This design was run with a modified .lib file in place of the original IHP SG13G2 PDK's. Gate delays, capacitances and power were changed (see the excerpt below), so these are not the results of the original IHP SG13G2. The PDK's .lef, .gds and wire RC files are unchanged.

## src/rtl/ap_prof_pkg.sv

```systemverilog
// ---------------------------------------------------------------------------
// ap_prof_pkg
// Shared types and helpers for the ap_ctrl_chain handshake profiler.
//   metric_e   : read-back metric select codes driven on rd_sel
//   ch_state_e : per-channel occupancy state (IDLE / ACTIVE / FULL)
//   lat_sat    : clamps a cycle difference to the latency result width
// ---------------------------------------------------------------------------
package ap_prof_pkg;

    typedef enum logic [2:0] {
        METRIC_TXN_IN   = 3'd0,
        METRIC_TXN_OUT  = 3'd1,
        METRIC_BUSY     = 3'd2,
        METRIC_STALL    = 3'd3,
        METRIC_MIN_LAT  = 3'd4,
        METRIC_MAX_LAT  = 3'd5,
        METRIC_LAST_LAT = 3'd6,
        METRIC_OCC      = 3'd7
    } metric_e;

    typedef enum logic [1:0] {
        CH_IDLE   = 2'd0,
        CH_ACTIVE = 2'd1,
        CH_FULL   = 2'd2
    } ch_state_e;

    // Clamp a (zero-extended) cycle difference to 2^lat_w - 1; lat_w < 64.
    function automatic logic [63:0] lat_sat(input logic [63:0] diff, input int unsigned lat_w);
        logic [63:0] lim;
        lim = (64'd1 << lat_w) - 64'd1;
        if (diff > lim) begin
            lat_sat = lim;
        end else begin
            lat_sat = diff;
        end
    endfunction

endpackage

```

## src/rtl/ap_prof_channel.sv

```systemverilog
// ---------------------------------------------------------------------------
// ap_prof_channel
// Statistics engine for one ap_ctrl_chain handshake group: a timestamp FIFO
// of outstanding transactions plus saturating counters and latency results.
// Ports:
//   clock, reset    : clock, synchronous active-high reset
//   clear, frozen   : statistics clear, hold-all-state while frozen
//   ts              : current free-running timestamp
//   start/ready     : accept handshake (ap_start & ap_ready)
//   done/cont       : complete handshake (ap_done & ap_continue)
//   rd_sel / rd_val : metric select and combinational selected value
//   idle            : FIFO empty (channel state CH_IDLE)
//   err             : sticky protocol error
// ---------------------------------------------------------------------------
module ap_prof_channel
    import ap_prof_pkg::*;
#(
    parameter int CNT_W   = 32,
    parameter int LAT_W   = 16,
    parameter int MAX_OUT = 4
) (
    input  logic             clock,
    input  logic             reset,
    input  logic             clear,
    input  logic             frozen,
    input  logic [CNT_W-1:0] ts,
    input  logic             start,
    input  logic             ready,
    input  logic             done,
    input  logic             cont,
    input  logic [2:0]       rd_sel,
    output logic [CNT_W-1:0] rd_val,
    output logic             idle,
    output logic             err
);

    localparam int PTR_W = (MAX_OUT > 1) ? $clog2(MAX_OUT) : 1;
    localparam int OCC_W = $clog2(MAX_OUT + 1);
    localparam logic [CNT_W-1:0] CNT_MAX = {CNT_W{1'b1}};
    localparam logic [CNT_W-1:0] CNT_ONE = CNT_W'(1'b1);
    localparam logic [LAT_W-1:0] LAT_MAX = {LAT_W{1'b1}};

    logic [CNT_W-1:0] mem_r [MAX_OUT];
    logic [PTR_W-1:0] wr_ptr_r, rd_ptr_r;
    logic [OCC_W-1:0] occ_r;
    ch_state_e        state_r;
    logic [CNT_W-1:0] txn_in_r, txn_out_r, busy_r, stall_r;
    logic [LAT_W-1:0] min_lat_r, max_lat_r, last_lat_r;
    logic             err_r;

    logic             acc_s, cmp_s, empty_s, full_s;
    logic             pop_s, push_s, zero_s, acc_err_s, cmp_err_s;
    logic             acc_ok_s, cpl_ok_s;
    logic [CNT_W-1:0] diff_s;
    logic [LAT_W-1:0] lat_s;
    logic [OCC_W-1:0] occ_nxt_s;
    logic [PTR_W-1:0] wr_ptr_nxt_s, rd_ptr_nxt_s;
    ch_state_e        state_nxt_s;

    // Event decode: which handshakes are honoured and which are protocol errors.
    always_comb begin
        acc_s   = start & ready;
        cmp_s   = done & cont;
        empty_s = (occ_r == {OCC_W{1'b0}});
        full_s  = (occ_r == OCC_W'(MAX_OUT));
        pop_s   = cmp_s & ~empty_s;
        // Accept and complete on an empty FIFO is a zero-latency pass-through.
        zero_s  = cmp_s & empty_s & acc_s;
        // A same-cycle pop frees a slot, so a full FIFO may still take the push.
        push_s    = acc_s & ~zero_s & (~full_s | pop_s);
        acc_err_s = acc_s & full_s & ~pop_s;
        cmp_err_s = cmp_s & empty_s & ~acc_s;
        acc_ok_s  = push_s | zero_s;
        cpl_ok_s  = pop_s | zero_s;
    end

    // Latency of the completing transaction, clamped to the result width.
    always_comb begin
        diff_s = ts - mem_r[rd_ptr_r];
        if (zero_s) begin
            lat_s = {LAT_W{1'b0}};
        end else begin
            lat_s = LAT_W'(lat_sat(64'(diff_s), LAT_W));
        end
    end

    // Next FIFO pointers, occupancy and derived channel state.
    always_comb begin
        wr_ptr_nxt_s = (wr_ptr_r == PTR_W'(MAX_OUT - 1)) ? {PTR_W{1'b0}} : wr_ptr_r + PTR_W'(1'b1);
        rd_ptr_nxt_s = (rd_ptr_r == PTR_W'(MAX_OUT - 1)) ? {PTR_W{1'b0}} : rd_ptr_r + PTR_W'(1'b1);
        case ({push_s, pop_s})
            2'b10:   occ_nxt_s = occ_r + OCC_W'(1'b1);
            2'b01:   occ_nxt_s = occ_r - OCC_W'(1'b1);
            default: occ_nxt_s = occ_r;
        endcase
        if (occ_nxt_s == {OCC_W{1'b0}}) begin
            state_nxt_s = CH_IDLE;
        end else if (occ_nxt_s == OCC_W'(MAX_OUT)) begin
            state_nxt_s = CH_FULL;
        end else begin
            state_nxt_s = CH_ACTIVE;
        end
    end

    // FIFO, statistics and error flag; everything holds while frozen.
    always_ff @(posedge clock) begin
        if (reset || clear) begin
            for (int i = 0; i < MAX_OUT; i++) begin
                mem_r[i] <= {CNT_W{1'b0}};
            end
            wr_ptr_r   <= {PTR_W{1'b0}};
            rd_ptr_r   <= {PTR_W{1'b0}};
            occ_r      <= {OCC_W{1'b0}};
            state_r    <= CH_IDLE;
            txn_in_r   <= {CNT_W{1'b0}};
            txn_out_r  <= {CNT_W{1'b0}};
            busy_r     <= {CNT_W{1'b0}};
            stall_r    <= {CNT_W{1'b0}};
            min_lat_r  <= LAT_MAX;
            max_lat_r  <= {LAT_W{1'b0}};
            last_lat_r <= {LAT_W{1'b0}};
            err_r      <= 1'b0;
        end else if (!frozen) begin
            if (push_s) begin
                mem_r[wr_ptr_r] <= ts;
                wr_ptr_r        <= wr_ptr_nxt_s;
            end
            if (pop_s) begin
                rd_ptr_r <= rd_ptr_nxt_s;
            end
            occ_r   <= occ_nxt_s;
            state_r <= state_nxt_s;
            if (acc_ok_s && (txn_in_r != CNT_MAX)) begin
                txn_in_r <= txn_in_r + CNT_ONE;
            end
            if (cpl_ok_s) begin
                if (txn_out_r != CNT_MAX) begin
                    txn_out_r <= txn_out_r + CNT_ONE;
                end
                last_lat_r <= lat_s;
                if (lat_s > max_lat_r) begin
                    max_lat_r <= lat_s;
                end
                if (lat_s < min_lat_r) begin
                    min_lat_r <= lat_s;
                end
            end
            if (!empty_s && (busy_r != CNT_MAX)) begin
                busy_r <= busy_r + CNT_ONE;
            end
            if (done && !cont && (stall_r != CNT_MAX)) begin
                stall_r <= stall_r + CNT_ONE;
            end
            if (acc_err_s || cmp_err_s) begin
                err_r <= 1'b1;
            end
        end
    end

    // Metric select for the top-level readout register.
    always_comb begin
        case (metric_e'(rd_sel))
            METRIC_TXN_IN:   rd_val = txn_in_r;
            METRIC_TXN_OUT:  rd_val = txn_out_r;
            METRIC_BUSY:     rd_val = busy_r;
            METRIC_STALL:    rd_val = stall_r;
            METRIC_MIN_LAT:  rd_val = CNT_W'(min_lat_r);
            METRIC_MAX_LAT:  rd_val = CNT_W'(max_lat_r);
            METRIC_LAST_LAT: rd_val = CNT_W'(last_lat_r);
            METRIC_OCC:      rd_val = CNT_W'(occ_r);
            default:         rd_val = {CNT_W{1'b0}};
        endcase
    end

    assign idle = (state_r == CH_IDLE);
    assign err  = err_r;

endmodule

```

## src/rtl/ap_ctrl_profiler.sv

```systemverilog
// ---------------------------------------------------------------------------
// ap_ctrl_profiler
// Multi-channel ap_ctrl_chain handshake profiler. Holds the shared timestamp,
// the sticky freeze flag and the registered metric readout; per-channel
// statistics live in ap_prof_channel instances.
// Ports:
//   clock, reset          : clock, synchronous active-high reset
//   finish                : end-of-run, freezes statistics from the next edge
//   clear                 : synchronous statistics clear (leaves rd_data alone)
//   ch_start/ch_ready     : per-channel accept handshake
//   ch_done/ch_continue   : per-channel complete handshake
//   rd_ch, rd_sel         : channel and metric to read
//   rd_data, rd_valid     : registered metric (zero-extended) and its valid
//   err                   : sticky per-channel protocol error
//   frozen, all_idle      : freeze status, no outstanding transactions
// ---------------------------------------------------------------------------
module ap_ctrl_profiler
    import ap_prof_pkg::*;
#(
    parameter int NUM_CH  = 4,
    parameter int CNT_W   = 32,
    parameter int LAT_W   = 16,
    parameter int MAX_OUT = 4,
    localparam int CH_W   = (NUM_CH > 1) ? $clog2(NUM_CH) : 1
) (
    input  logic              clock,
    input  logic              reset,
    input  logic              finish,
    input  logic              clear,
    input  logic [NUM_CH-1:0] ch_start,
    input  logic [NUM_CH-1:0] ch_ready,
    input  logic [NUM_CH-1:0] ch_done,
    input  logic [NUM_CH-1:0] ch_continue,
    input  logic [CH_W-1:0]   rd_ch,
    input  logic [2:0]        rd_sel,
    output logic [CNT_W-1:0]  rd_data,
    output logic              rd_valid,
    output logic [NUM_CH-1:0] err,
    output logic              frozen,
    output logic              all_idle
);

    logic [CNT_W-1:0]  ts_r;
    logic              frozen_r;
    logic [CNT_W-1:0]  rd_data_r;
    logic              rd_valid_r;
    logic [CNT_W-1:0]  ch_val_s [NUM_CH];
    logic [NUM_CH-1:0] ch_idle_s;
    logic [NUM_CH-1:0] ch_err_s;
    logic [CNT_W-1:0]  sel_val_s;

    // Free-running timestamp (wraps) and sticky freeze flag.
    always_ff @(posedge clock) begin
        if (reset || clear) begin
            ts_r     <= {CNT_W{1'b0}};
            frozen_r <= 1'b0;
        end else begin
            if (!frozen_r) begin
                ts_r <= ts_r + CNT_W'(1'b1);
            end
            if (finish) begin
                frozen_r <= 1'b1;
            end
        end
    end

    genvar g;
    generate
        for (g = 0; g < NUM_CH; g++) begin : g_ch
            ap_prof_channel #(
                .CNT_W   (CNT_W),
                .LAT_W   (LAT_W),
                .MAX_OUT (MAX_OUT)
            ) u_ch (
                .clock  (clock),
                .reset  (reset),
                .clear  (clear),
                .frozen (frozen_r),
                .ts     (ts_r),
                .start  (ch_start[g]),
                .ready  (ch_ready[g]),
                .done   (ch_done[g]),
                .cont   (ch_continue[g]),
                .rd_sel (rd_sel),
                .rd_val (ch_val_s[g]),
                .idle   (ch_idle_s[g]),
                .err    (ch_err_s[g])
            );
        end
    endgenerate

    // Channel select; an rd_ch beyond NUM_CH reads as zero.
    always_comb begin
        sel_val_s = {CNT_W{1'b0}};
        for (int i = 0; i < NUM_CH; i++) begin
            if (rd_ch == CH_W'(i)) begin
                sel_val_s = ch_val_s[i];
            end else begin
                sel_val_s = sel_val_s;
            end
        end
    end

    // Readout register; clear deliberately leaves it alone.
    always_ff @(posedge clock) begin
        if (reset) begin
            rd_data_r  <= {CNT_W{1'b0}};
            rd_valid_r <= 1'b0;
        end else begin
            rd_data_r  <= sel_val_s;
            rd_valid_r <= 1'b1;
        end
    end

    assign rd_data  = rd_data_r;
    assign rd_valid = rd_valid_r;
    assign err      = ch_err_s;
    assign frozen   = frozen_r;
    assign all_idle = &ch_idle_s;

endmodule

```

## config.mk

```make
export PLATFORM = ihp-sg13g2
export DESIGN_NAME = ap_ctrl_profiler
export DESIGN_NICKNAME = d
export VERILOG_FILES = /design/src/rtl/ap_prof_pkg.sv /design/src/rtl/ap_prof_channel.sv /design/src/rtl/ap_ctrl_profiler.sv
export SDC_FILE = /design/constraint.sdc
export NUM_CORES = 2
export LEC_CHECK = 0
export BUFFER_PORTS_ARGS = -buffer_cell sg13g2_buf_2
export CORE_MARGIN = 24
export CORE_UTILIZATION = 58
export CTS_CLUSTER_SIZE = 6
export DETAILED_ROUTE_END_ITERATION = 8
export LIB_FILES = /design/modified/sg13g2_stdcell_typ_1p20V_25C.lib
export PLACE_DENSITY_LB_ADDON = 0.05
export SETUP_SLACK_MARGIN = 0.02
export SLEW_MARGIN = 40
export SYNTH_ARGS = -nofsm -noshare
export SYNTH_HDL_FRONTEND = slang
export SYNTH_SLANG_ARGS = --single-unit
export TNS_END_PERCENT = 100
```

## constraint.sdc

```tcl
create_clock -name clock -period 3.35 [get_ports clock]
set_input_delay 0.67 -clock clock [delete_from_list [all_inputs] [get_ports clock]]
set_output_delay 0.67 -clock clock [all_outputs]
set_load 0.02 [all_outputs]
```

## ihp-sg13g2_excerpts/config.mk

```make
# Excerpt of ihp-sg13g2/config.mk
# A value set with ?= is a default, which the design's own settings replace.
export DONT_USE_CELLS += \
sg13g2_lgcp_1 \
sg13g2_sighold \
sg13g2_slgcp_1 \
sg13g2_dfrbp_2
export IO_PLACER_V ?= Metal2
export IO_PLACER_H ?= Metal3
export CORE_MARGIN ?= 17.5
export PLACE_DENSITY ?= 0.65
export MIN_ROUTING_LAYER    ?= Metal2
export MAX_ROUTING_LAYER    ?= Metal5
```

## ihp-sg13g2_excerpts/tech.lef

```lef
# Excerpt of ihp-sg13g2/lef/sg13g2_tech.lef
LAYER Metal2
  TYPE ROUTING ;
  DIRECTION VERTICAL ;
  PITCH 0.48 ;
  WIDTH 0.20 ;
END Metal2
LAYER Metal3
  TYPE ROUTING ;
  DIRECTION HORIZONTAL ;
  PITCH 0.42 ;
  WIDTH 0.20 ;
END Metal3
LAYER Metal4
  TYPE ROUTING ;
  DIRECTION VERTICAL ;
  PITCH 0.48 ;
  WIDTH 0.20 ;
END Metal4
LAYER Metal5
  TYPE ROUTING ;
  DIRECTION HORIZONTAL ;
  PITCH 0.42 ;
  WIDTH 0.20 ;
END Metal5
# Excerpt of ihp-sg13g2/lef/sg13g2_stdcell.lef
SITE CoreSite
  CLASS CORE ;
  SIZE 0.48 BY 3.78 ;
END CoreSite
```

## ihp-sg13g2_excerpts/setRC.tcl

```tcl
# Excerpt of ihp-sg13g2/setRC.tcl
# Resistance in kohm and capacitance in pF, per um of wire. Final timing uses extracted values instead.
set_layer_rc -layer Metal2 -resistance 2.53519E-03 -capacitance 1.69121E-04
set_layer_rc -layer Metal3 -resistance 1.54329E-03 -capacitance 1.82832E-04
set_layer_rc -layer Metal4 -resistance 6.31424E-04 -capacitance 1.66454E-04
set_layer_rc -layer Metal5 -resistance 6.84051E-04 -capacitance 8.57431E-05
set_wire_rc -signal -resistance 2.07259E-03 -capacitance 1.73072E-04
set_wire_rc -clock -resistance 2.48603E-03 -capacitance 1.44812E-04
```

## ihp-sg13g2_excerpts/modified/cells.lib

```liberty
/* Modified .lib (not the original IHP SG13G2 values) */
/* Excerpt of the modified library that the flow read. It holds, for a selection of cell families,
   the type with the most total area after synthesis. It also covers part of the worst setup path
   after synthesis. Delay tables are given for some arcs of that path, cut to the rows and columns
   near its slews and loads. Of an arc's conditions, only those that set its delay on the path are
   kept. Further tables are examples, with their first few index points only. Everything else is
   left out. */
/* /design/modified/sg13g2_stdcell_typ_1p20V_25C.lib (modified) */
library (sg13g2_stdcell_typ_1p20V_25C) {
  delay_model : table_lookup;
  capacitive_load_unit (1,pf);
  leakage_power_unit : "1pW";
  time_unit : "1ns";
  voltage_unit : "1V";
  nom_voltage : 1.2;
  power_lut_template (POWER_7x7ds1) {
    variable_1 : input_transition_time;
    variable_2 : total_output_net_capacitance;
  }
  lu_table_template (TIMING_DELAY_7x7ds1) {
    variable_1 : input_net_transition;
    variable_2 : total_output_net_capacitance;
  }
  power_lut_template (passive_POWER_7x1ds1) {
    variable_1 : input_transition_time;
  }
  cell (sg13g2_a21oi_1) {
    area : 9.072;
    cell_leakage_power : 68.6862;
    pin (Y) {
      direction : "output";
      function : "!((A1*A2)+B1)";
    }
    pin (A1) {
      direction : "input";
      capacitance : 0.00322489;
    }
    pin (A2) {
      direction : "input";
      capacitance : 0.00326295;
    }
    pin (B1) {
      direction : "input";
      capacitance : 0.00307977;
    }
  }
  cell (sg13g2_a21oi_2) {
    area : 14.5152;
    pin (Y) {
      direction : "output";
      function : "!((A1*A2)+B1)";
      timing () {
        related_pin : "A2";
        timing_sense : negative_unate;
        timing_type : combinational;
        cell_rise (TIMING_DELAY_7x7ds1) {
          index_1 ("0.0186, 0.0966");
          index_2 ("0.001, 0.0468");
          values ( \
            "0.0489556, 0.178294", \
            "0.0754067, 0.210102" \
          );
        }
      }
    }
    pin (A1) {
      direction : "input";
      capacitance : 0.00621995;
    }
    pin (A2) {
      direction : "input";
      capacitance : 0.0065059;
    }
    pin (B1) {
      direction : "input";
      capacitance : 0.00603492;
    }
  }
  cell (sg13g2_and2_1) {
    area : 9.072;
    cell_leakage_power : 101.831;
    pin (X) {
      direction : "output";
      function : "(A*B)";
      timing () {
        related_pin : "A";
        timing_sense : positive_unate;
        timing_type : combinational;
        cell_rise (TIMING_DELAY_7x7ds1) {
          index_1 ("0.0186, 0.0966, 0.174");
          index_2 ("0.001, 0.0234");
          values ( \
            "0.053038, 0.108066", \
            "0.0787898, 0.134596", \
            "0.0956888, 0.152156" \
          );
        }
      }
    }
    pin (A) {
      direction : "input";
      capacitance : 0.00256799;
    }
    pin (B) {
      direction : "input";
      capacitance : 0.00256148;
    }
  }
  cell (sg13g2_buf_1) {
    area : 7.2576;
    cell_leakage_power : 101.492;
    pin (X) {
      direction : "output";
      function : "A";
    }
    pin (A) {
      direction : "input";
      capacitance : 0.00269343;
    }
  }
  cell (sg13g2_buf_4) {
    area : 14.5152;
    pin (X) {
      direction : "output";
      function : "A";
      timing () {
        related_pin : "A";
        timing_sense : positive_unate;
        timing_type : combinational;
        cell_rise (TIMING_DELAY_7x7ds1) {
          index_1 ("0.0186, 0.0966");
          index_2 ("0.001, 0.0936, 0.156");
          values ( \
            "0.0807835, 0.166978, 0.217163", \
            "0.128321, 0.215864, 0.265788" \
          );
        }
      }
    }
    pin (A) {
      direction : "input";
      capacitance : 0.00440556;
    }
  }
  cell (sg13g2_dfrbpq_1) {
    area : 48.9888;
    cell_leakage_power : 398.202;
    pin (Q) {
      direction : "output";
      function : "IQ";
      timing () {
        related_pin : "CLK";
        timing_sense : non_unate;
        timing_type : rising_edge;
        cell_rise (TIMING_DELAY_7x7ds1) {
          index_1 ("0.0186, 0.0966");
          index_2 ("0.001, 0.0234");
          values ( \
            "0.182885, 0.259221", \
            "0.226843, 0.303851" \
          );
        }
      }
    }
    pin (CLK) {
      direction : "input";
      capacitance : 0.00265889;
      internal_power () {
        rise_power (passive_POWER_7x1ds1) {
          index_1 ("0.0186, 0.0966, 0.174");
          values ( \
            "0.0127038, 0.0122596, 0.0122899" \
          );
        }
      }
    }
    pin (D) {
      direction : "input";
      capacitance : 0.00136284;
    }
    pin (RESET_B) {
      direction : "input";
      capacitance : 0.00488319;
    }
    ff (IQ,IQN) {
      clear : "RESET_B'";
      clocked_on : "CLK";
      next_state : "D";
    }
  }
  cell (sg13g2_inv_1) {
    area : 5.4432;
    cell_leakage_power : 30.8716;
    pin (Y) {
      direction : "output";
      function : "!(A)";
      timing () {
        related_pin : "A";
        timing_sense : negative_unate;
        timing_type : combinational;
        cell_rise (TIMING_DELAY_7x7ds1) {
          index_1 ("0.0186, 0.0966");
          index_2 ("0.001, 0.0234, 0.039");
          values ( \
            "0.0230325, 0.0950845, 0.143513", \
            "0.0446134, 0.142664, 0.193023" \
          );
        }
      }
    }
    pin (A) {
      direction : "input";
      capacitance : 0.00349829;
    }
  }
  cell (sg13g2_mux4_1) {
    area : 38.1024;
    cell_leakage_power : 265.036;
    pin (X) {
      direction : "output";
      function : "(A0*(!S0*!S1))+(A1*(S0*!S1))+(A2*(!S0*S1))+(A3*(S0*S1))";
      timing () {
        related_pin : "S0";
        timing_sense : negative_unate;
        timing_type : combinational;
        when : "(A2 * !A3 * S1)";
        cell_fall (TIMING_DELAY_7x7ds1) {
          index_1 ("0.0186, 0.0966, 0.174");
          index_2 ("0.001, 0.0234");
          values ( \
            "0.124694, 0.176499", \
            "0.150034, 0.201748", \
            "0.166198, 0.217856" \
          );
        }
      }
    }
    pin (A0) {
      direction : "input";
      capacitance : 0.0035893;
    }
    pin (A1) {
      direction : "input";
      capacitance : 0.00356006;
    }
    pin (A2) {
      direction : "input";
      capacitance : 0.00358755;
    }
    pin (A3) {
      direction : "input";
      capacitance : 0.00366722;
    }
    pin (S0) {
      direction : "input";
      capacitance : 0.0106409;
    }
    pin (S1) {
      direction : "input";
      capacitance : 0.00647328;
    }
  }
  cell (sg13g2_nand2_1) {
    area : 7.2576;
    cell_leakage_power : 72.3086;
    pin (Y) {
      direction : "output";
      function : "!(A*B)";
      timing () {
        related_pin : "A";
        timing_sense : negative_unate;
        timing_type : combinational;
        cell_fall (TIMING_DELAY_7x7ds1) {
          index_1 ("0.0186, 0.0966, 0.174");
          index_2 ("0.001, 0.0234, 0.039");
          values ( \
            "0.0262299, 0.108004, 0.163458", \
            "0.0460501, 0.144071, 0.200254", \
            "0.0572222, 0.175042, 0.235065" \
          );
        }
      }
      internal_power () {
        related_pin : "B";
        rise_power (POWER_7x7ds1) {
          index_1 ("0.0186, 0.0966, 0.174");
          index_2 ("0.001, 0.0234");
          values ( \
            "0.00337594, 0.00363128", \
            "0.00311193, 0.00339569", \
            "0.00331327, 0.00328896" \
          );
        }
      }
    }
    pin (A) {
      direction : "input";
      capacitance : 0.00256848;
    }
    pin (B) {
      direction : "input";
      capacitance : 0.00265053;
    }
  }
  cell (sg13g2_nor2_1) {
    area : 7.2576;
    cell_leakage_power : 76.2896;
    pin (Y) {
      direction : "output";
      function : "!(A+B)";
      timing () {
        related_pin : "A";
        timing_sense : negative_unate;
        timing_type : combinational;
        cell_rise (TIMING_DELAY_7x7ds1) {
          index_1 ("0.0186, 0.0966");
          index_2 ("0.001, 0.0234");
          values ( \
            "0.0276856, 0.114125", \
            "0.043303, 0.134666" \
          );
        }
      }
      internal_power () {
        related_pin : "B";
        rise_power (POWER_7x7ds1) {
          index_1 ("0.0186, 0.0966, 0.174");
          index_2 ("0.001, 0.0234, 0.039");
          values ( \
            "0.0025335, 0.00300736, 0.0030102", \
            "0.00243888, 0.00272008, 0.00276036", \
            "0.00261365, 0.00269499, 0.00271658" \
          );
        }
      }
    }
    pin (A) {
      direction : "input";
      capacitance : 0.003588;
    }
    pin (B) {
      direction : "input";
      capacitance : 0.00344449;
    }
  }
  cell (sg13g2_o21ai_1) {
    area : 9.072;
    cell_leakage_power : 100.046;
    pin (Y) {
      direction : "output";
      function : "!((A1+A2)*B1)";
      timing () {
        related_pin : "A1";
        timing_sense : negative_unate;
        timing_type : combinational;
        cell_fall (TIMING_DELAY_7x7ds1) {
          index_1 ("0.0186, 0.0966");
          index_2 ("0.001, 0.0234");
          values ( \
            "0.0384644, 0.117349", \
            "0.0607661, 0.146541" \
          );
        }
      }
    }
    pin (A1) {
      direction : "input";
      capacitance : 0.00333783;
    }
    pin (A2) {
      direction : "input";
      capacitance : 0.00330719;
    }
    pin (B1) {
      direction : "input";
      capacitance : 0.00317753;
    }
  }
  cell (sg13g2_or2_1) {
    area : 9.072;
    cell_leakage_power : 111.448;
    pin (X) {
      direction : "output";
      function : "(A+B)";
      timing () {
        related_pin : "A";
        timing_sense : positive_unate;
        timing_type : combinational;
        cell_fall (TIMING_DELAY_7x7ds1) {
          index_1 ("0.0186, 0.0966");
          index_2 ("0.001, 0.0234");
          values ( \
            "0.091801, 0.155802", \
            "0.120867, 0.185682" \
          );
        }
      }
    }
    pin (A) {
      direction : "input";
      capacitance : 0.00328344;
    }
    pin (B) {
      direction : "input";
      capacitance : 0.00305517;
    }
  }
  cell (sg13g2_tiehi) {
    area : 7.2576;
    cell_leakage_power : 42.3883;
    pin (L_HI) {
      direction : "output";
      function : "1";
    }
  }
  cell (sg13g2_xnor2_1) {
    area : 14.5152;
    cell_leakage_power : 112.965;
    pin (Y) {
      direction : "output";
      function : "!(A^B)";
      timing () {
        related_pin : "B";
        timing_sense : non_unate;
        timing_type : combinational;
        cell_rise (TIMING_DELAY_7x7ds1) {
          index_1 ("0.0186, 0.0966, 0.174");
          index_2 ("0.001, 0.0234, 0.039");
          values ( \
            "0.040069, 0.153178, 0.229698", \
            "0.0641232, 0.18379, 0.260556", \
            "0.079209, 0.212922, 0.290512" \
          );
        }
      }
    }
    pin (A) {
      direction : "input";
      capacitance : 0.00539692;
    }
    pin (B) {
      direction : "input";
      capacitance : 0.00488478;
    }
  }
}
```

Results with the modified .lib:
; Use of the excerpt's cells after synthesis
[synth_cells_by_type]
columns = cell, count, area_um2
row1 = dfrbpq_1, 1330, 65155.1
row2 = nand2_1, 1430, 10378.4
row3 = nor2_1, 1068, 7751.1
row4 = buf_1, 1019, 7395.5
row5 = a21oi_1, 660, 5987.5
row6 = o21ai_1, 634, 5751.6
row7 = xnor2_1, 375, 5443.2
row8 = mux4_1, 138, 5258.1
row9 = and2_1, 208, 1887.0
row10 = inv_1, 229, 1246.5
row11 = buf_4, 72, 1045.1
row12 = or2_1, 98, 889.1
row13 = a21oi_2, 23, 333.8
row14 = tiehi, 1, 7.3
row15 = types not in the excerpt (27), 2770, 32729.1
row16 = total, 10055, 151258.4

; Worst setup path after synthesis, arc by arc
; No wires, ideal clock.
[synth_launch]
path_kind = register -> register
launch_clk_at_ns = 0.0000
[synth_path_arcs]
columns = cell, pins, edge_in_out, in_slew_ns, fanout, load_pF, cell_delay_ns
row1 = dfrbpq_1, CLK->Q, rise->rise, 0.0000, 1, 0.0206, 0.2392
row2 = buf_16, A->X, rise->rise, 0.1082, 5, 0.0714, 0.1271
row3 = buf_16, A->X, rise->rise, 0.0402, 10, 0.1348, 0.1061
row4 = mux4_1, S0->X, rise->fall, 0.0544, 3, 0.0108, 0.1589
row5 = xnor2_1, B->Y, fall->rise, 0.0398, 1, 0.0104, 0.0946
row6 = buf_8, A->X, rise->rise, 0.0996, 10, 0.0304, 0.1212
row7 = nand2_1, A->Y, rise->fall, 0.0366, 1, 0.0042, 0.0431
row8 = buf_4, A->X, fall->fall, 0.0347, 5, 0.0167, 0.0924
row9 = or2_1, A->X, fall->fall, 0.0323, 1, 0.0031, 0.1030
row10 = o21ai_1, A2->Y, fall->rise, 0.0285, 1, 0.0046, 0.0728
row11 = buf_4, A->X, rise->rise, 0.0700, 6, 0.0197, 0.1297
row12 = a21oi_1, A1->Y, rise->fall, 0.0442, 1, 0.0031, 0.0560
row13 = [7 not listed], -, -, -, -, -, -
row14 = buf_8, A->X, rise->rise, 0.0546, 4, 0.0290, 0.0961
row15 = buf_16, A->X, rise->rise, 0.0336, 10, 0.0275, 0.0780
row16 = nand4_1, C->Y, rise->fall, 0.0246, 1, 0.0042, 0.0929
row17 = buf_4, A->X, fall->fall, 0.0770, 5, 0.0151, 0.1144
row18 = a22oi_1, A1->Y, fall->rise, 0.0326, 2, 0.0061, 0.0854
row19 = nand3_1, C->Y, rise->fall, 0.0880, 2, 0.0100, 0.1184
row20 = or2_1, A->X, fall->fall, 0.0939, 1, 0.0031, 0.1261
row21 = a221oi_1, B1->Y, fall->rise, 0.0291, 1, 0.0104, 0.1758
row22 = buf_8, A->X, rise->rise, 0.1903, 4, 0.0639, 0.1685
row23 = buf_16, A->X, rise->rise, 0.0585, 10, 0.0344, 0.0934
row24 = o21ai_1, A1->Y, rise->fall, 0.0278, 1, 0.0064, 0.0603
row25 = a21oi_2, A2->Y, fall->rise, 0.0525, 1, 0.0014, 0.0615
[synth_capture]
arrival_time_ns = 3.3271
required_ns = 3.2034
path_slack_ns = -0.1237

Results with the modified .lib:
==> impl_metrics.json <==
{
  "status": "finished with violations",
  "violations": "fanout limit, setup timing",
  "fin_tns_setup_ns": -35.87,
  "period_minus_slack_ns": 3.78,
  "vias": 79100,
  "core_um2": 258000,
  "routed_wl_um": 386000,
  "die_y_um": 559,
  "yosysMostFrequentCell": "nand2_1",
  "worst_pin_slew_ns": 0.560,
  "antenna_left": 0,
  "drc": 0,
  "htreeDepth": 5,
  "end_kind": "register",
  "grt_pass1_vias": 75100,
  "synth_top_area_share_pct": 43.1,
  "portBuffers": 63,
  "clock_sinks": 1330,
  "holdCritPathClass": "register to register",
  "dp_cells": 12000,
  "rsz0062_at_grt": "true",
  "multi_input_area_um2": 73000,
  "critPathRequiredTime_ns": 3.74,
  "worst_setup_path_start_kind": "register",
  "grt_start_max_net_pins": 17,
  "synth.distinct_cells": 41,
  "finalSetupViolCount": 126,
  "irDropWorstVdd_mv": 15.7,
  "p_leak_uw": 4.51,
  "drive_gt1_share_pct": 7.17,
  "nets": 12400,
  "critPathKind": "register to register",
  "clkTransAtPathRegs_ns": 0.03,
  "antenna_cells": 0,
  "clock.fmax_mhz": 265,
  "ctsRootBufferMaster": "buf_16",
  "layout.cells.non_filler": 12400,
  "cts_tree": "built",
  "antenna_found_initial": 0,
  "clockBufferDepth": 4,
  "insertion_delay_ns": 0.55,
  "yosysWarnings": 1,
  "dieArea_um2": 312000,
  "seq_area_frac_synth_pct": 43.1,
  "nWellTaps": 0,
  "p_per_area_nw_per_um2": 281,
  "dr.pass1.iters": 6,
  "synth_area_leaders": "dfrbpq_1, nand2_1, nor2_1",
  "synth_common_cells": "nand2_1, dfrbpq_1, nor2_1",
  "drt_iter0_markers": 6059,
  "ios": 64,
  "utilization_pct": 69.7,
  "hpwl_um": 313000,
  "avgSynthCellArea_um2": 15.0,
  "synthCells": 10100,
  "slew_headroom_pct": 77.6,
  "dominantRegCellSynth": "dfrbpq_1",
  "synth_area_um2": 151000,
  "grt_pass1_wl_um": 566000,
  "grt.overflow.total": 0,
  "grt_usage_pct": 15.5,
  "rows": 134,
  "wire_per_inst_um": 31.0,
  "cap_viol_max_count": 0,
  "seq_area_um2": 65200,
  "crit_fanout": 8,
  "synth_seq_cells": 1330,
  "worstPathArrival_ns": 4.17,
  "nFillCells": 12400,
  "gp_congestion": 0.663,
  "finalMaxSlewViolations": 0,
  "hold_violations": 0,
  "area_growth_pct": 19.2,
  "die_w_um": 559,
  "finClkSkew_ns": 0.0147,
  "cts_buffers": 271,
  "yosys.area.top_type": "dfrbpq_1",
  "vias_per_cell": 6.36,
  "setup_slack_ns": -0.429,
  "period_share_pct": 113,
  "initial_core_util_pct": 58.5,
  "drv_fanout": 1
}
[report_power, final]
part	internal (uW)	switching [uW]	total [uW]
Combinational	586	997	1580
Sequential	24700	30.3	24700
Clock	18500	5820	24300
[repair_timing]
action	in CTS	in global routing
resized for setup	91	96
pin swaps	77	131
endpoints found under the hold margin	0	0
setup buffers	73	65
hold buffers	0	0
setup endpoints to repair	127	132
[final cells by class]
type / count / share of cell area, %
tie: 1330 / 5.36
clock buffer: 286 / 6.93
inverter: 240 / 0.738
sequential: 1330 / 36.2
timing repair buffer: 2086 / 10.3
multi-input combinational: 7160 / 40.5
[per-stage QoR]
step	worst slack, ns	total power, uW	hold slack, ns	area (um^2)
3_5_place_dp	-0.448	26400	0.302	166000
5_1_grt	-0.588	51300	0.284	180000
3_3_place_gp	-0.322	26300	0.295	166000
4_1_cts	-0.278	50500	0.258	179000
6_report	-0.429	50600	0.310	180000
2_1_floorplan	-0.0392	25900	0.285	161000
[per-layer routing]
layer | GRT usage [%] | wire, um | up-vias
Metal4 | 2.58 | 39500 | 103
Metal5 | 0 | 578 | -
Metal3 | 23.3 | 160000 | 3771
Metal1 | - | - | 38600
Metal2 | 37.5 | 186000 | 36600
[layout by cell type, fill, tap and decap left out, types with 105 or more instances in the layout]
cell,count
a21oi_1,635
a22oi_1,407
and2_1,207
buf_1,1623
buf_16,284
buf_2,275
buf_8,132
dfrbpq_1,1324
inv_1,227
mux2_1,108
mux4_1,138
nand2_1,1416
nand2b_1,144
nand3_1,542
nand4_1,219
nor2_1,1061
nor2b_1,105
nor3_1,152
o21ai_1,634
tiehi,1330
xnor2_1,375
xor2_1,318
[state kept, by name (all words and copies together), names as in the netlist, 32 cells and up, named ones only]
| name | cells |
|---|---|
| g_ch.u_ch.mem_r | 512 |
| g_ch.u_ch.busy_r | 128 |
| g_ch.u_ch.stall_r | 128 |
| g_ch.u_ch.txn_in_r | 128 |
| g_ch.u_ch.txn_out_r | 128 |
| g_ch.u_ch.last_lat_r | 64 |
| g_ch.u_ch.max_lat_r | 64 |
| g_ch.u_ch.min_lat_r | 64 |
| rd_data | 32 |
| ts_r | 32 |
[cells by family after synthesis]
kind of cell,share of synthesized area (%)
AO/OA/AOI/OAI,12.5
buffers and inverters,8.93
multiplexers,4.77
other,0.00480
flip-flops,43.1
XOR/XNOR,6.65
AND/OR/NAND/NOR,24.1
[final timing paths]
| check | from | to | slack (ns) | cells past startpoint |
|---|---|---|---|---|
| worst min register to register | g_ch[2].u_ch.mem_r[3][1] | g_ch[2].u_ch.mem_r[3][1] | 0.31 | 2 |
| worst max-delay path | register | g_ch[2].u_ch.min_lat_r[8] | -0.43 | 25 |
| worst max register to register | register | g_ch[2].u_ch.min_lat_r[8] | -0.43 | 25 |
| worst min-delay path | g_ch[2].u_ch.mem_r[3][1] | g_ch[2].u_ch.mem_r[3][1] | 0.31 | 2 |
[worst max-delay path, stage by stage, from the launching register on]
cell	delay, ns
dfrbpq_2	0.34
buf_8	0.15
mux4_1	0.19
xnor2_1	0.11
nand3_1	0.11
nor4_2	0.09
or2_1	0.13
a21oi_2	0.14
o21ai_1	0.25
buf_1	0.15
a221oi_1	0.07
o21ai_1	0.17
buf_8	0.15
xnor2_1	0.07
buf_2	0.15
buf_1	0.12
nand4_1	0.16
buf_1	0.14
and2_1	0.08
xnor2_1	0.06
nand4_1	0.13
a221oi_1	0.25
buf_8	0.16
buf_8	0.09
nand3b_1	0.06
nand3_1	0.08
No activity file was read; power rests on OpenSTA's default activity.
